The PDK used here is IHP SG13G2 with a modified .lib file: the timing, capacitance and power values were changed, while the .lef, .gds and wire RC files are unchanged. All results below are for the modified .lib, and differ from what the original PDK gives.

File: src/rtl/dsp_mac_p.sv
// dsp_mac_p -- pipelined signed multiply-accumulate slice.
//
// Datapath: A*B -> optional M register -> PW+1-bit post-adder -> P register.
// C, OPMODE and the valid bit ride the same pipeline as A/B, so every result
// is built from its own operands. PCIN is used unregistered at the P stage.
// Latency from a sampled VALID_IN to VALID_OUT is AREG+MREG+1 cycles.
//
// Parameters: AW/BW signed operand widths, PW result width (>= AW+BW+1),
//   AREG input stages (0..2), MREG multiplier output stage (0..1).
// Ports:
//   CLK        rising-edge clock
//   RST        synchronous active-high reset, beats CE and VALID_IN
//   CE         clock enable; 0 freezes every pipeline register and P
//   VALID_IN   qualifies A, B, C, OPMODE
//   A, B       signed multiplier operands
//   C          signed addend
//   PCIN       cascade input, used as-is at the P stage
//   OPMODE     000 M, 001 P+M, 010 P-M, 011 C+M, 100 PCIN+M, 101 C-M,
//              110 P+C, 111 zero
//   P, PCOUT   result and its cascade copy
//   VALID_OUT  one-cycle strobe: P was updated by a valid op
//   OVF        signed overflow of the last valid P update
//
// Build option: define DSP_MAC_SAT_EN to clamp P on overflow instead of
// letting it wrap. OVF is reported either way.

module dsp_mac_p #(
  parameter int AW   = 18,
  parameter int BW   = 18,
  parameter int PW   = 48,
  parameter int AREG = 1,
  parameter int MREG = 1
) (
  input  logic          CLK,
  input  logic          RST,
  input  logic          CE,
  input  logic          VALID_IN,
  input  logic [AW-1:0] A,
  input  logic [BW-1:0] B,
  input  logic [PW-1:0] C,
  input  logic [PW-1:0] PCIN,
  input  logic [2:0]    OPMODE,
  output logic [PW-1:0] P,
  output logic [PW-1:0] PCOUT,
  output logic          VALID_OUT,
  output logic          OVF
);

  localparam int MW = AW + BW;

  localparam logic [2:0] OP_M      = 3'b000;
  localparam logic [2:0] OP_PPM    = 3'b001;
  localparam logic [2:0] OP_PMM    = 3'b010;
  localparam logic [2:0] OP_CPM    = 3'b011;
  localparam logic [2:0] OP_PCINPM = 3'b100;
  localparam logic [2:0] OP_CMM    = 3'b101;
  localparam logic [2:0] OP_PPC    = 3'b110;
  localparam logic [2:0] OP_ZERO   = 3'b111;

  typedef struct packed {
    logic          vld;
    logic [2:0]    op;
    logic [AW-1:0] a;
    logic [BW-1:0] b;
    logic [PW-1:0] c;
  } req_t;

  typedef struct packed {
    logic          vld;
    logic [2:0]    op;
    logic [MW-1:0] m;
    logic [PW-1:0] c;
  } mreq_t;

  req_t  req_in, req_a;
  mreq_t mreq_d, mreq;

  assign req_in = '{vld: VALID_IN, op: OPMODE, a: A, b: B, c: C};

  // ---------------- input register stages ----------------
  // Operands are captured regardless of VALID_IN; the valid bit alone
  // decides whether they ever reach P.
  if (AREG == 0) begin : g_a0
    assign req_a = req_in;
  end else begin : g_areg
    req_t aq [1:AREG];
    always_ff @(posedge CLK) begin
      if (RST) begin
        for (int i = 1; i <= AREG; i++) aq[i] <= '0;
      end else if (CE) begin
        aq[1] <= req_in;
        for (int i = 2; i <= AREG; i++) aq[i] <= aq[i-1];
      end
    end
    assign req_a = aq[AREG];
  end

  // ---------------- multiplier ----------------
  logic signed [MW-1:0] prod;
  assign prod = $signed(req_a.a) * $signed(req_a.b);

  assign mreq_d = '{vld: req_a.vld, op: req_a.op, m: prod, c: req_a.c};

  if (MREG == 0) begin : g_m0
    assign mreq = mreq_d;
  end else begin : g_mreg
    always_ff @(posedge CLK) begin
      if (RST)     mreq <= '0;
      else if (CE) mreq <= mreq_d;
    end
  end

  // ---------------- post-adder ----------------
  // One guard bit above PW: any result whose top two bits differ cannot be
  // represented in PW signed bits.
  logic signed [PW:0] mx, px, cx, pcx, sum;
  logic [PW-1:0] p_nxt;
  logic          ovf_nxt;

  assign mx  = {{(PW+1-MW){mreq.m[MW-1]}}, mreq.m};
  assign px  = {P[PW-1], P};
  assign cx  = {mreq.c[PW-1], mreq.c};
  assign pcx = {PCIN[PW-1], PCIN};

  always_comb begin
    sum = '0;
    unique case (mreq.op)
      OP_M:      sum = mx;
      OP_PPM:    sum = px + mx;
      OP_PMM:    sum = px - mx;
      OP_CPM:    sum = cx + mx;
      OP_PCINPM: sum = pcx + mx;
      OP_CMM:    sum = cx - mx;
      OP_PPC:    sum = px + cx;
      OP_ZERO:   sum = '0;
      default:   sum = '0;
    endcase
  end

  assign ovf_nxt = sum[PW] ^ sum[PW-1];

`ifdef DSP_MAC_SAT_EN
  // Clamp toward the sign of the true (PW+1-bit) result.
  always_comb begin
    p_nxt = sum[PW-1:0];
    if (ovf_nxt) p_nxt = sum[PW] ? {1'b1, {(PW-1){1'b0}}} : {1'b0, {(PW-1){1'b1}}};
  end
`else
  assign p_nxt = sum[PW-1:0];
`endif

  // ---------------- P stage ----------------
  // VALID_OUT is not frozen by CE: it is a strobe and drops whenever the
  // previous edge did not perform a valid update.
  always_ff @(posedge CLK) begin
    if (RST) begin
      P         <= '0;
      OVF       <= 1'b0;
      VALID_OUT <= 1'b0;
    end else begin
      VALID_OUT <= CE & mreq.vld;
      if (CE && mreq.vld) begin
        P   <= p_nxt;
        OVF <= ovf_nxt;
      end
    end
  end

  assign PCOUT = P;

endmodule

File: config.mk
export PLATFORM = ihp-sg13g2
export DESIGN_NAME = dsp_mac_p
export DESIGN_NICKNAME = d
export VERILOG_FILES = /design/src/rtl/dsp_mac_p.sv
export SDC_FILE = /design/constraint.sdc
export NUM_CORES = 2
export LEC_CHECK = 0
export ABC_AREA = 1
export BUFFER_PORTS_ARGS = -buffer_cell sg13g2_buf_2
export CAP_MARGIN = 15
export CORE_MARGIN = 30
export CORE_UTILIZATION = 56
export DETAILED_ROUTE_END_ITERATION = 16
export LIB_FILES = /design/modified/sg13g2_stdcell_typ_1p20V_25C.lib
export PLACE_DENSITY = 0.82
export SYNTH_ARGS = -nofsm -noshare
export SYNTH_HDL_FRONTEND = slang
export SYNTH_SLANG_ARGS = --single-unit
File: constraint.sdc
create_clock -name CLK -period 9.33 [get_ports CLK]
set_input_delay 0.4665 -clock CLK [delete_from_list [all_inputs] [get_ports CLK]]
set_output_delay 0.4665 -clock CLK [all_outputs]
set_load 0.02 [all_outputs]
File: ihp-sg13g2_excerpts/config.mk
# From ihp-sg13g2/config.mk (excerpt)
# A value set with ?= is a default, which the design's own settings replace.
export DONT_USE_CELLS += \
sg13g2_lgcp_1 \
sg13g2_sighold \
sg13g2_slgcp_1 \
sg13g2_dfrbp_2
export IO_PLACER_V ?= Metal2
export IO_PLACER_H ?= Metal3
export MIN_ROUTING_LAYER    ?= Metal2
export MAX_ROUTING_LAYER    ?= Metal5
File: ihp-sg13g2_excerpts/tech.lef
# From ihp-sg13g2/lef/sg13g2_tech.lef (excerpt)
LAYER Metal2
  TYPE ROUTING ;
  DIRECTION VERTICAL ;
  PITCH 0.48 ;
  WIDTH 0.20 ;
END Metal2
LAYER Metal3
  TYPE ROUTING ;
  DIRECTION HORIZONTAL ;
  PITCH 0.42 ;
  WIDTH 0.20 ;
END Metal3
LAYER Metal4
  TYPE ROUTING ;
  DIRECTION VERTICAL ;
  PITCH 0.48 ;
  WIDTH 0.20 ;
END Metal4
LAYER Metal5
  TYPE ROUTING ;
  DIRECTION HORIZONTAL ;
  PITCH 0.42 ;
  WIDTH 0.20 ;
END Metal5
# From ihp-sg13g2/lef/sg13g2_stdcell.lef (excerpt)
SITE CoreSite
  CLASS CORE ;
  SIZE 0.48 BY 3.78 ;
END CoreSite
File: ihp-sg13g2_excerpts/setRC.tcl
# From ihp-sg13g2/setRC.tcl (excerpt)
# kohm/um and pF/um, for estimates until the routed wires are extracted.
set_layer_rc -layer Metal2 -resistance 2.53519E-03 -capacitance 1.69121E-04
set_layer_rc -layer Metal3 -resistance 1.54329E-03 -capacitance 1.82832E-04
set_layer_rc -layer Metal4 -resistance 6.31424E-04 -capacitance 1.66454E-04
set_layer_rc -layer Metal5 -resistance 6.84051E-04 -capacitance 8.57431E-05
set_wire_rc -signal -resistance 2.07259E-03 -capacitance 1.73072E-04
set_wire_rc -clock -resistance 2.48603E-03 -capacitance 1.44812E-04
File: ihp-sg13g2_excerpts/modified/cells.lib
/* modified .lib (not the original values) */
/* An excerpt, not the whole library; the values are the modified ones that the flow read. Cells:
   for some kinds of gate, the type with the most total area after synthesis. It also covers part of
   the worst setup path after layout. Delay tables are given for some arcs of that path, cut to the
   rows and columns near its slews and loads. Of an arc's conditions, only those that set its delay
   on the path are kept. Further tables are examples, with their first few index points only. Other
   cells, attributes and tables are omitted. */
/* /design/modified/sg13g2_stdcell_typ_1p20V_25C.lib (modified) */
library (sg13g2_stdcell_typ_1p20V_25C) {
  delay_model : table_lookup;
  capacitive_load_unit (1,pf);
  leakage_power_unit : "1pW";
  time_unit : "1ns";
  voltage_unit : "1V";
  nom_voltage : 1.2;
  power_lut_template (POWER_7x7ds1) {
    variable_1 : input_transition_time;
    variable_2 : total_output_net_capacitance;
  }
  lu_table_template (TIMING_DELAY_7x7ds1) {
    variable_1 : input_net_transition;
    variable_2 : total_output_net_capacitance;
  }
  power_lut_template (passive_POWER_7x1ds1) {
    variable_1 : input_transition_time;
  }
  cell (sg13g2_a21oi_1) {
    area : 9.072;
    cell_leakage_power : 108.753;
    pin (Y) {
      direction : "output";
      function : "!((A1*A2)+B1)";
    }
    pin (A1) {
      direction : "input";
      capacitance : 0.00262211;
    }
    pin (A2) {
      direction : "input";
      capacitance : 0.00265306;
    }
    pin (B1) {
      direction : "input";
      capacitance : 0.00250411;
    }
  }
  cell (sg13g2_a21oi_2) {
    area : 14.5152;
    pin (Y) {
      direction : "output";
      function : "!((A1*A2)+B1)";
      timing () {
        related_pin : "A1";
        timing_sense : negative_unate;
        timing_type : combinational;
        cell_fall (TIMING_DELAY_7x7ds1) {
          index_1 ("0.0186, 0.0966");
          index_2 ("0.001, 0.0468, 0.078");
          values ( \
            "0.0375383, 0.138974, 0.205738", \
            "0.0662729, 0.182686, 0.24993" \
          );
        }
      }
    }
    pin (A1) {
      direction : "input";
      capacitance : 0.00505734;
    }
    pin (A2) {
      direction : "input";
      capacitance : 0.00528984;
    }
    pin (B1) {
      direction : "input";
      capacitance : 0.0049069;
    }
  }
  cell (sg13g2_and2_1) {
    area : 9.072;
    cell_leakage_power : 107.336;
    pin (X) {
      direction : "output";
      function : "(A*B)";
      timing () {
        related_pin : "A";
        timing_sense : positive_unate;
        timing_type : combinational;
        cell_rise (TIMING_DELAY_7x7ds1) {
          index_1 ("0.0186, 0.0966");
          index_2 ("0.001, 0.0234");
          values ( \
            "0.0828719, 0.168853", \
            "0.123109, 0.210306" \
          );
        }
      }
    }
    pin (A) {
      direction : "input";
      capacitance : 0.0020849;
    }
    pin (B) {
      direction : "input";
      capacitance : 0.00207962;
    }
  }
  cell (sg13g2_buf_1) {
    area : 7.2576;
    cell_leakage_power : 114.73;
    pin (X) {
      direction : "output";
      function : "A";
      timing () {
        related_pin : "A";
        timing_sense : positive_unate;
        timing_type : combinational;
        cell_rise (TIMING_DELAY_7x7ds1) {
          index_1 ("0.0186, 0.0966");
          index_2 ("0.001, 0.0234, 0.039");
          values ( \
            "0.0710723, 0.1649, 0.227214", \
            "0.118653, 0.213396, 0.275811" \
          );
        }
      }
    }
    pin (A) {
      direction : "input";
      capacitance : 0.00196915;
    }
  }
  cell (sg13g2_dfrbpq_1) {
    area : 48.9888;
    cell_leakage_power : 428.833;
    pin (Q) {
      direction : "output";
      function : "IQ";
      timing () {
        related_pin : "CLK";
        timing_sense : non_unate;
        timing_type : rising_edge;
        cell_fall (TIMING_DELAY_7x7ds1) {
          index_1 ("0.0186, 0.0966");
          index_2 ("0.001, 0.0234, 0.039");
          values ( \
            "0.175885, 0.238395, 0.277853", \
            "0.218759, 0.281412, 0.321027" \
          );
        }
      }
    }
    pin (CLK) {
      direction : "input";
      capacitance : 0.00238192;
      internal_power () {
        rise_power (passive_POWER_7x1ds1) {
          index_1 ("0.0186, 0.0966, 0.174");
          values ( \
            "0.0109363, 0.0105539, 0.01058" \
          );
        }
      }
    }
    pin (D) {
      direction : "input";
      capacitance : 0.00122087;
    }
    pin (RESET_B) {
      direction : "input";
      capacitance : 0.00437453;
    }
    ff (IQ,IQN) {
      clear : "RESET_B'";
      clocked_on : "CLK";
      next_state : "D";
    }
  }
  cell (sg13g2_inv_1) {
    area : 5.4432;
    cell_leakage_power : 64.2633;
    pin (Y) {
      direction : "output";
      function : "!(A)";
      timing () {
        related_pin : "A";
        timing_sense : negative_unate;
        timing_type : combinational;
        cell_rise (TIMING_DELAY_7x7ds1) {
          index_1 ("0.0186, 0.0966");
          index_2 ("0.001, 0.0234");
          values ( \
            "0.0265285, 0.109517", \
            "0.0513851, 0.164319" \
          );
        }
      }
    }
    pin (A) {
      direction : "input";
      capacitance : 0.00326889;
    }
  }
  cell (sg13g2_nand2_1) {
    area : 7.2576;
    cell_leakage_power : 99.9321;
    pin (Y) {
      direction : "output";
      function : "!(A*B)";
    }
    pin (A) {
      direction : "input";
      capacitance : 0.00268391;
    }
    pin (B) {
      direction : "input";
      capacitance : 0.00276965;
    }
  }
  cell (sg13g2_nand3_1) {
    area : 9.072;
    pin (Y) {
      direction : "output";
      function : "!(A*B*C)";
      timing () {
        related_pin : "A";
        timing_sense : negative_unate;
        timing_type : combinational;
        cell_fall (TIMING_DELAY_7x7ds1) {
          index_1 ("0.0186, 0.0966");
          index_2 ("0.001, 0.0234");
          values ( \
            "0.0470047, 0.19286", \
            "0.07428, 0.232277" \
          );
        }
      }
    }
    pin (A) {
      direction : "input";
      capacitance : 0.00267819;
    }
    pin (B) {
      direction : "input";
      capacitance : 0.00279883;
    }
    pin (C) {
      direction : "input";
      capacitance : 0.00277063;
    }
  }
  cell (sg13g2_nor2_1) {
    area : 7.2576;
    cell_leakage_power : 70.485;
    pin (Y) {
      direction : "output";
      function : "!(A+B)";
      internal_power () {
        related_pin : "B";
        rise_power (POWER_7x7ds1) {
          index_1 ("0.0186, 0.0966, 0.174");
          index_2 ("0.001, 0.0234, 0.039");
          values ( \
            "0.00212556, 0.00252312, 0.00252551", \
            "0.00204618, 0.0022821, 0.0023159", \
            "0.00219281, 0.00226105, 0.00227917" \
          );
        }
      }
    }
    pin (A) {
      direction : "input";
      capacitance : 0.00294946;
    }
    pin (B) {
      direction : "input";
      capacitance : 0.00283149;
    }
  }
  cell (sg13g2_nor3_2) {
    area : 16.3296;
    pin (Y) {
      direction : "output";
      function : "!(A+B+C)";
      timing () {
        related_pin : "C";
        timing_sense : negative_unate;
        timing_type : combinational;
        cell_rise (TIMING_DELAY_7x7ds1) {
          index_1 ("0.0186, 0.0966, 0.174, 0.3294");
          index_2 ("0.001, 0.0468, 0.078");
          values ( \
            "0.0425941, 0.233244, 0.359498", \
            "0.0639652, 0.260212, 0.387126", \
            "0.0770878, 0.288372, 0.415234", \
            "0.095117, 0.342983, 0.473694" \
          );
        }
      }
    }
    pin (A) {
      direction : "input";
      capacitance : 0.0055869;
    }
    pin (B) {
      direction : "input";
      capacitance : 0.00557925;
    }
    pin (C) {
      direction : "input";
      capacitance : 0.00540469;
    }
  }
  cell (sg13g2_o21ai_1) {
    area : 9.072;
    cell_leakage_power : 129.173;
    pin (Y) {
      direction : "output";
      function : "!((A1+A2)*B1)";
      timing () {
        related_pin : "A1";
        timing_sense : negative_unate;
        timing_type : combinational;
        cell_rise (TIMING_DELAY_7x7ds1) {
          index_1 ("0.0186, 0.0966");
          index_2 ("0.001, 0.0234");
          values ( \
            "0.0634994, 0.212446", \
            "0.0905809, 0.24323" \
          );
        }
      }
    }
    pin (A1) {
      direction : "input";
      capacitance : 0.00364127;
    }
    pin (A2) {
      direction : "input";
      capacitance : 0.00360785;
    }
    pin (B1) {
      direction : "input";
      capacitance : 0.0034664;
    }
  }
  cell (sg13g2_or2_1) {
    area : 9.072;
    cell_leakage_power : 86.1713;
    pin (X) {
      direction : "output";
      function : "(A+B)";
      timing () {
        related_pin : "A";
        timing_sense : positive_unate;
        timing_type : combinational;
        cell_rise (TIMING_DELAY_7x7ds1) {
          index_1 ("0.0186, 0.0966");
          index_2 ("0.001, 0.0234, 0.039");
          values ( \
            "0.0546757, 0.118671, 0.160801", \
            "0.0907245, 0.155227, 0.197409" \
          );
        }
      }
    }
    pin (A) {
      direction : "input";
      capacitance : 0.00204906;
    }
    pin (B) {
      direction : "input";
      capacitance : 0.00190661;
    }
  }
  cell (sg13g2_tiehi) {
    area : 7.2576;
    cell_leakage_power : 38.3236;
    pin (L_HI) {
      direction : "output";
      function : "1";
    }
  }
  cell (sg13g2_xnor2_1) {
    area : 14.5152;
    cell_leakage_power : 144.128;
    pin (Y) {
      direction : "output";
      function : "!(A^B)";
      timing () {
        related_pin : "B";
        timing_sense : positive_unate;
        timing_type : combinational;
        when : "A";
        cell_rise (TIMING_DELAY_7x7ds1) {
          index_1 ("0.0186, 0.0966");
          index_2 ("0.001, 0.0234");
          values ( \
            "0.0646683, 0.128151", \
            "0.0953144, 0.160229" \
          );
        }
      }
      internal_power () {
        related_pin : "B";
        rise_power (POWER_7x7ds1) {
          index_1 ("0.0186, 0.0966");
          index_2 ("0.001, 0.0234");
          values ( \
            "0.00986378, 0.00982278", \
            "0.00944566, 0.00964115" \
          );
        }
      }
    }
    pin (A) {
      direction : "input";
      capacitance : 0.00556557;
    }
    pin (B) {
      direction : "input";
      capacitance : 0.00503743;
    }
  }
}
# results with the modified .lib
---- Word-level counts from Yosys, hierarchy flattened ----
Memories as Yosys holds them, arrays and structs flattened.
Cells that the tools add are included.
storage, ports and cells
  register bits ........................... 138
  memory bits (writable) .................. 88
  input port bits ......................... 139
  output and inout port bits .............. 98
  word-level logic and storage cells ...... 34
  memories kept ........................... 1
cells by class
  add/subtract/negate cells ............... 6
  multipliers ............................. 1
  eq/ne operators ......................... 7
  muxes and demuxes ....................... 7
  bitwise logic cells ..................... 3
  reduce and logical (&&, ||, !) cells .... 2
memories
  memory     words  width  rd ports  clocked after Yosys merged registers in  wr ports  RTL line  text
  g_areg.aq  1      88     1         0                                        1         86        req_t aq [1:AREG];
operators by type and width
  kind                count
  $pmux 49 s8         1
  $add 48x36->49      3
  $sub 48x36->49      2
  $mux 88             1
  $add 48x48->49      1
  $mul 18x18->36      1
  $eq 3x3->1 const B  4
  $eq 3x2->1 const B  2
  $mux 1              5
  $eq 3x1->1 const B  1
  $logic_not 3->1     1
  $and 1x1->1         1
  $logic_and 1x1->1   1
  $or 1x1->1          1
  $xor 1x1->1         1

---- Depth between registers and ports, before layout ----
  word-level depth ........................ 4
  depth in mapped cells ................... 56
  gate-level depth less buffers ........... 54

---- Worst setup path after synthesis ----
OpenSTA, ideal clock, no wires.
  path kind ............................... reg2reg
  from .................................... register mreq[48] in the netlist's numbering
  to ...................................... register OVF
  setup time .............................. 0.142 ns
  arrival ................................. 4.161 ns
  required time ........................... 9.188 ns
  path slack .............................. 5.028 ns
  cell stages (with the launch flop) ...... 45
  path buffers ............................ 4
  clock period less this slack ............ 4.302 ns
  cells stage by stage .................... dfrbpq_1 > buf_16 > nor2_2 > nand3_1 > buf_4 > nor3_2 > nor2b_2 > nand2_2 > nor3_2 > nand2_2 > nor4_2 > nand2_2 > nor2_2 > nand2_2 > nor4_2 > nand2_2 > nor3_2 > nor2b_2 > [9 not listed] > buf_8 > xnor2_1 > inv_1 > nor4_1 > nor2b_1 > nor2_2 > nor3_2 > nor2b_2 > nor3_2 > nor3_2 > nor3_2 > nor2_1 > nor2_1 > nor2_1 > nor2_1 > nor2_2 > xnor2_1 > a21oi_2
on the way
  word-level cells in the longest chain between the ends .. 3
  elaborated cells on any way between the ends .. 7
  classes of those cells .................. add/sub (5); mux (1); bitwise (1)
RTL lines
  what                                          RTL line  text
  start, declared                               76        mreq_t mreq_d, mreq;
  start signal, assigned                        109       else if (CE) mreq <= mreq_d;
  $sub 48x36->49, or another cell as far along  133       OP_CMM: sum = cx - mx;
  $pmux 49 s8 *                                 127       unique case (mreq.op)
  $xor 1x1->1 *                                 140       assign ovf_nxt = sum[PW] ^ sum[PW-1];
  end signal, assigned                          164       OVF <= ovf_nxt;
  end, declared                                 46        output logic OVF
Mark *: on every way between the ends. The rest lies on a longest branch, timed or not.
A chain may end at the register's enable or synchronous reset.

---- Worst setup path after layout ----
Same ends and word-level chain as after synthesis.

---- Use of the excerpt's cells after synthesis ----
cells by type
  cell type         count  area of all instances (um^2)
  dfrbpq_1          226    11,071.5
  xnor2_1           580    8,418.8
  nor2_1            934    6,778.6
  nand2_1           638    4,630.3
  o21ai_1           478    4,336.4
  a21oi_1           414    3,755.8
  inv_1             487    2,650.8
  buf_1             204    1,480.6
  nor3_2            26     424.6
  and2_1            20     181.4
  nand3_1           19     172.4
  a21oi_2           11     159.7
  or2_1             10     90.7
  tiehi             1      7.3
  other types (21)  1,066  11,619.2
  total             5,114  55,778.0

---- Worst setup path after layout, arc by arc ----
Loads are pin plus wire capacitance. Wire resistance can move a delay away from a plain table lookup.
start of the path
  path kind ............................... reg2reg
  launch clock arrival .................... 0.4236 ns
arc by arc
  cell type        pins      edges         wire delay to the input (ns)  slew at the input (ns)  load capacitance (pF)  arc delay (ns)
  dfrbpq_1         CLK -> Q  rise -> fall  0.0000                        0.0354                  0.0360                 0.2792
  nor2_2           A -> Y    fall -> rise  0.0007                        0.1317                  0.0135                 0.1036
  nand3_1          A -> Y    rise -> fall  0.0001                        0.0815                  0.0212                 0.2092
  nor3_2           C -> Y    fall -> rise  0.0002                        0.2098                  0.0189                 0.1670
  nor2b_2          B_N -> Y  rise -> rise  0.0001                        0.1558                  0.0147                 0.1624
  nand2_2          A -> Y    rise -> fall  0.0002                        0.0815                  0.0160                 0.0887
  nor3_2           C -> Y    fall -> rise  0.0001                        0.0772                  0.0150                 0.1182
  nand2_2          A -> Y    rise -> fall  0.0002                        0.1234                  0.0132                 0.0934
  nor4_2           D -> Y    fall -> rise  0.0000                        0.0701                  0.0196                 0.1761
  nand2_2          A -> Y    rise -> fall  0.0003                        0.2056                  0.0123                 0.1088
  nor2_2           B -> Y    fall -> rise  0.0001                        0.0807                  0.0121                 0.0796
  nand2_2          A -> Y    rise -> fall  0.0001                        0.0682                  0.0269                 0.1127
  [23 not listed]  --        --            --                            --                      --                     --
  nor2b_2          A -> Y    rise -> fall  0.0001                        0.0703                  0.0137                 0.0490
  nor2_2           B -> Y    fall -> rise  0.0002                        0.0351                  0.0070                 0.0501
  nor2b_2          A -> Y    rise -> fall  0.0001                        0.0455                  0.0130                 0.0402
  nor2b_2          A -> Y    fall -> rise  0.0001                        0.0343                  0.0067                 0.0479
  nor2_2           B -> Y    rise -> fall  0.0001                        0.0430                  0.0157                 0.0443
  nor2_2           B -> Y    fall -> rise  0.0001                        0.0450                  0.0109                 0.0645
  nor3_2           C -> Y    rise -> fall  0.0001                        0.0592                  0.0089                 0.0410
  o21ai_1          A1 -> Y   fall -> rise  0.0001                        0.0476                  0.0057                 0.1054
  nand2_2          A -> Y    rise -> fall  0.0000                        0.0872                  0.0113                 0.0780
  nor2_2           A -> Y    fall -> rise  0.0002                        0.0588                  0.0091                 0.0707
  xnor2_1          B -> Y    rise -> rise  0.0000                        0.0545                  0.0075                 0.0975
  a21oi_2          A1 -> Y   rise -> fall  0.0001                        0.0884                  0.0043                 0.0715
end of the path
  arrival ................................. 5.4227 ns
  required time ........................... 9.5807 ns
  path slack .............................. 4.1580 ns

# results with the modified .lib
==> run_results.csv <==
group,metric,value,unit
status,status,"finished clean",
setup_path,cpLargestDelayFamily,"simple AND/OR/NAND/NOR gates",
cts,ctsHtreeMaxLevel,3,
die,nWellTaps,0,
routing,wl_metal2,57400,µm
setup_path,crit_type,"flip-flop to flip-flop",
routing,routed-wl-metal3,59100,µm
global_routing,grt_pass1_vias,30683,
timing,fmax,0.193,GHz
cts,ctsResizeCount,0,
die,ios,237,
place,port_buffers,236,
routing,dr.pass1.iters,5,
setup_path,crit_buf_inv,5,
timing,finalSetupViolations,0,
pwr,combPwrFrac,34.8,%
routing,drt-total-wl,124000,µm
pwr,netSwitchingFraction,29.2,%
logic_synthesis,ys.flop_type,"dfrbpq_1",
pwr,p_switching,1.12,mW
setup_path,slowest_stage,"dfrbpq_1",
logic_synthesis,synth_top_cell_area_share,19.8,%
logic_synthesis,yosys.area.top_type,"dfrbpq_1",
cts,cts_tree,"built",
routing,drtAntennaViolNets,0,
timing,hold_viol,0,
routing,num_vias,31727,
setup_path,reg2reg_slack,4.16,ns
logic_synthesis,synth-simple-area-share,34.1,%
cts,insertion_delay,0.43,ns
layout,synthToLayoutAreaGrowth,7.80,%
pwr,p_clk_share,28.1,%
global_routing,antenna_found_initial,0,
routing,routed-wl-metal4,7160,µm
timing,min_period_over_period,55.4,%
routing,viasPerCell,5.75,
logic_synthesis,synth_compound_area_share,16.9,%
layout,fillers,5724,
pwr,p_leak,1950,nW
cts,path_clk_slew,0.04,ns
logic_synthesis,yosysMostFrequentCell,"nor2_1",
setup_path,arrival,5.42,ns
timing,timing.slew.headroom,79.3,%
logic_synthesis,synthDistinctLibCells,35,
pwr,power.internal,2.72,mW
setup_path,end_kind,"flip-flop",
die,die-area,141000,µm²
logic_synthesis,avgSynthCellArea,10.9,µm²
cts,clk_path_buf_depth,3,
die,fp.coreArea,98900,µm²
logic_synthesis,synthesis.area,55800,µm²
global_routing,overflow,0,
timing,setup_tns,0,ns
run,max_cap_violations,0,
logic_synthesis,syn_inst,5114,
cts,clockRootBuffer,"buf_16",
place,dp.final_hpwl,105000,µm
setup_path,max_stage_delay,0.28,ns
die,start_util,56.4,%
layout,final_nets,5653,
pwr,ir_drop,0.00227,V
timing,rsz0062_at_grt,"false",
min_path,worst_hold_path_type,"input port to flip-flop",
layout,diodes,0,
routing,drc_errors,0,
cts,postCtsSetupBuffers,0,
layout,final-instance-count-excl-fill,5516,
pwr,sequentialPowerShare,37.1,%
timing,period_needed,5.17,ns
logic_synthesis,synth_comb_area_leader,"simple AND/OR/NAND/NOR gates",
logic_synthesis,yosys-top-cells-count,"nor2_1, nand2_1, xnor2_1",
routing,drt-initial-drc-count,1590,
global_routing,grt_usage,11.1,%
setup_path,worst_setup_path_start_kind,"flip-flop",
timing,drv_fanout,0,
place,place.gp.congestion,0.549,
timing,worstMarginPinSlew,0.520,ns
timing,skew,0.0345,ns
logic_synthesis,ys_ff_latch,226,
logic_synthesis,yosysSeqAreaShare,19.8,%
routing,drt-wirelength-per-cell,22.4,µm
die,die_h,376,µm
global_routing,grt_max_degree,9,
layout,multi_input_area,39100,µm²
pwr,powerDensity,63.9,nW/µm²
timing,slew_viol_final,0,
layout,drive_gt1_share,7.20,%
cts,hold_buffers,0,
logic_synthesis,ys_top_cells_by_area,"dfrbpq_1, xnor2_1, nor2_1",
place,placedCellCount,5474,
global_routing,grt_pass1_wl,192000,µm
logic_synthesis,synth_warnings,1,
logic_synthesis,synth_xor_area_share,19.2,%
setup_path,worstPathRequired,9.58,ns
setup_path,cp_max_fo,8,
cts,cts.sinks,226,
logic_synthesis,synth_mux_area_share,0,%
cts,cts-buffers-inserted,38,
die,std_cell_rows,83,
layout,seqCellArea,11100,µm²
die,die_w,376,µm
worst reg2reg max path: cells and delay by family (launching register included):
family / cells / stage delay [ns]
AND/OR/NAND/NOR: 37 / 3.87
buffers and inverters: 5 / 0.49
flip-flops: 1 / 0.28
AO/OA/AOI/OAI: 3 / 0.27
XOR/XNOR: 1 / 0.10
logic make-up (layout without fill, tap and decap cells):
| kind of cell | after synthesis | in the layout |
|---|---|---|
| AOI/OAI and AO/OA | 986 | 986 |
| xor gates and xnor gates | 738 | 738 |
| other | 1 | 226 |
| and+or+nand+nor | 2357 | 2357 |
| DFF | 226 | 226 |
| buffers and inverters | 806 | 983 |
sequential cells by signal, indices dropped and copies added, names as in the netlist:
name and count:
cx 48, g_areg.aq 88, OVF 1, VALID_OUT 1, P 48, mreq 40
per-layer routing:
metal / global-route usage (%) / vias to the layer above / part of all wire (%)
Metal5: 0 / - / 0.097
Metal4: 0.359 / 13 / 5.8
Metal3: 19.6 / 1083 / 48
Metal2: 24.8 / 13774 / 46
Metal1: - / 16857 / -
power groups by stage:
stage               logic (mW)  registers, mW  clock network [mW]
global placement          1.27           1.44                   0
detailed placement        1.31           1.44                   0
finish                    1.34           1.43                1.08
floorplan                 1.13           1.40                   0
CTS                       1.32           1.43                1.09
global route              1.47           1.43                1.13
worst paths after layout:
path                          from                to  depth (start not counted)
hold reg to reg   g_areg.aq[1][37]            cx[37]                          2
hold / removal           OPMODE[1]  g_areg.aq[1][85]                          3
setup / recovery          mreq[48]               OVF                         46
setup reg to reg          mreq[48]               OVF                         46
metrics by stage:
| step | hold WS, ns | utilization [%] | power, mW | instance area, µm² | setup slack, ns |
|---|---|---|---|---|---|
| floorplan | 0.299 | - | 2.53 | 57400 | 5.03 |
| global placement | 0.310 | 58.8 | 2.71 | 58200 | 4.54 |
| detailed placement | 0.315 | 58.8 | 2.75 | 58200 | 4.31 |
| CTS | 0.172 | 60.8 | 3.83 | 60100 | 4.25 |
| global route | 0.114 | 60.8 | 4.03 | 60100 | 3.60 |
| finish | 0.235 | 60.8 | 3.84 | 60100 | 4.16 |
cells in the final DEF, fill, tap and decap left out, drive strengths merged:
cell	synthesis	routed
nor3	183	183
a21o	11	11
tiehi	1	226
a22oi	7	7
nor2b	413	413
buf	299	476
nor4	23	23
a21oi	425	425
and2	20	20
nand2b	63	63
o21ai	478	478
nor2	956	956
and3	1	1
xor2	158	158
inv	507	507
nand3	19	19
xnor2	580	580
a221oi	65	65
nand3b	15	15
or2	10	10
dfrbpq	226	226
nand2	654	654
area by class of cell:
cell class	instances	share of cell area [%]
Tie cell	226	2.73
Sequential cell	226	18.4
Clock buffer	42	3.17
Multi-Input combinational cell	4081	65.1
Inverter	507	4.67
Timing Repair Buffer	434	5.95
Note: power is estimated with default switching activity, not from simulation.
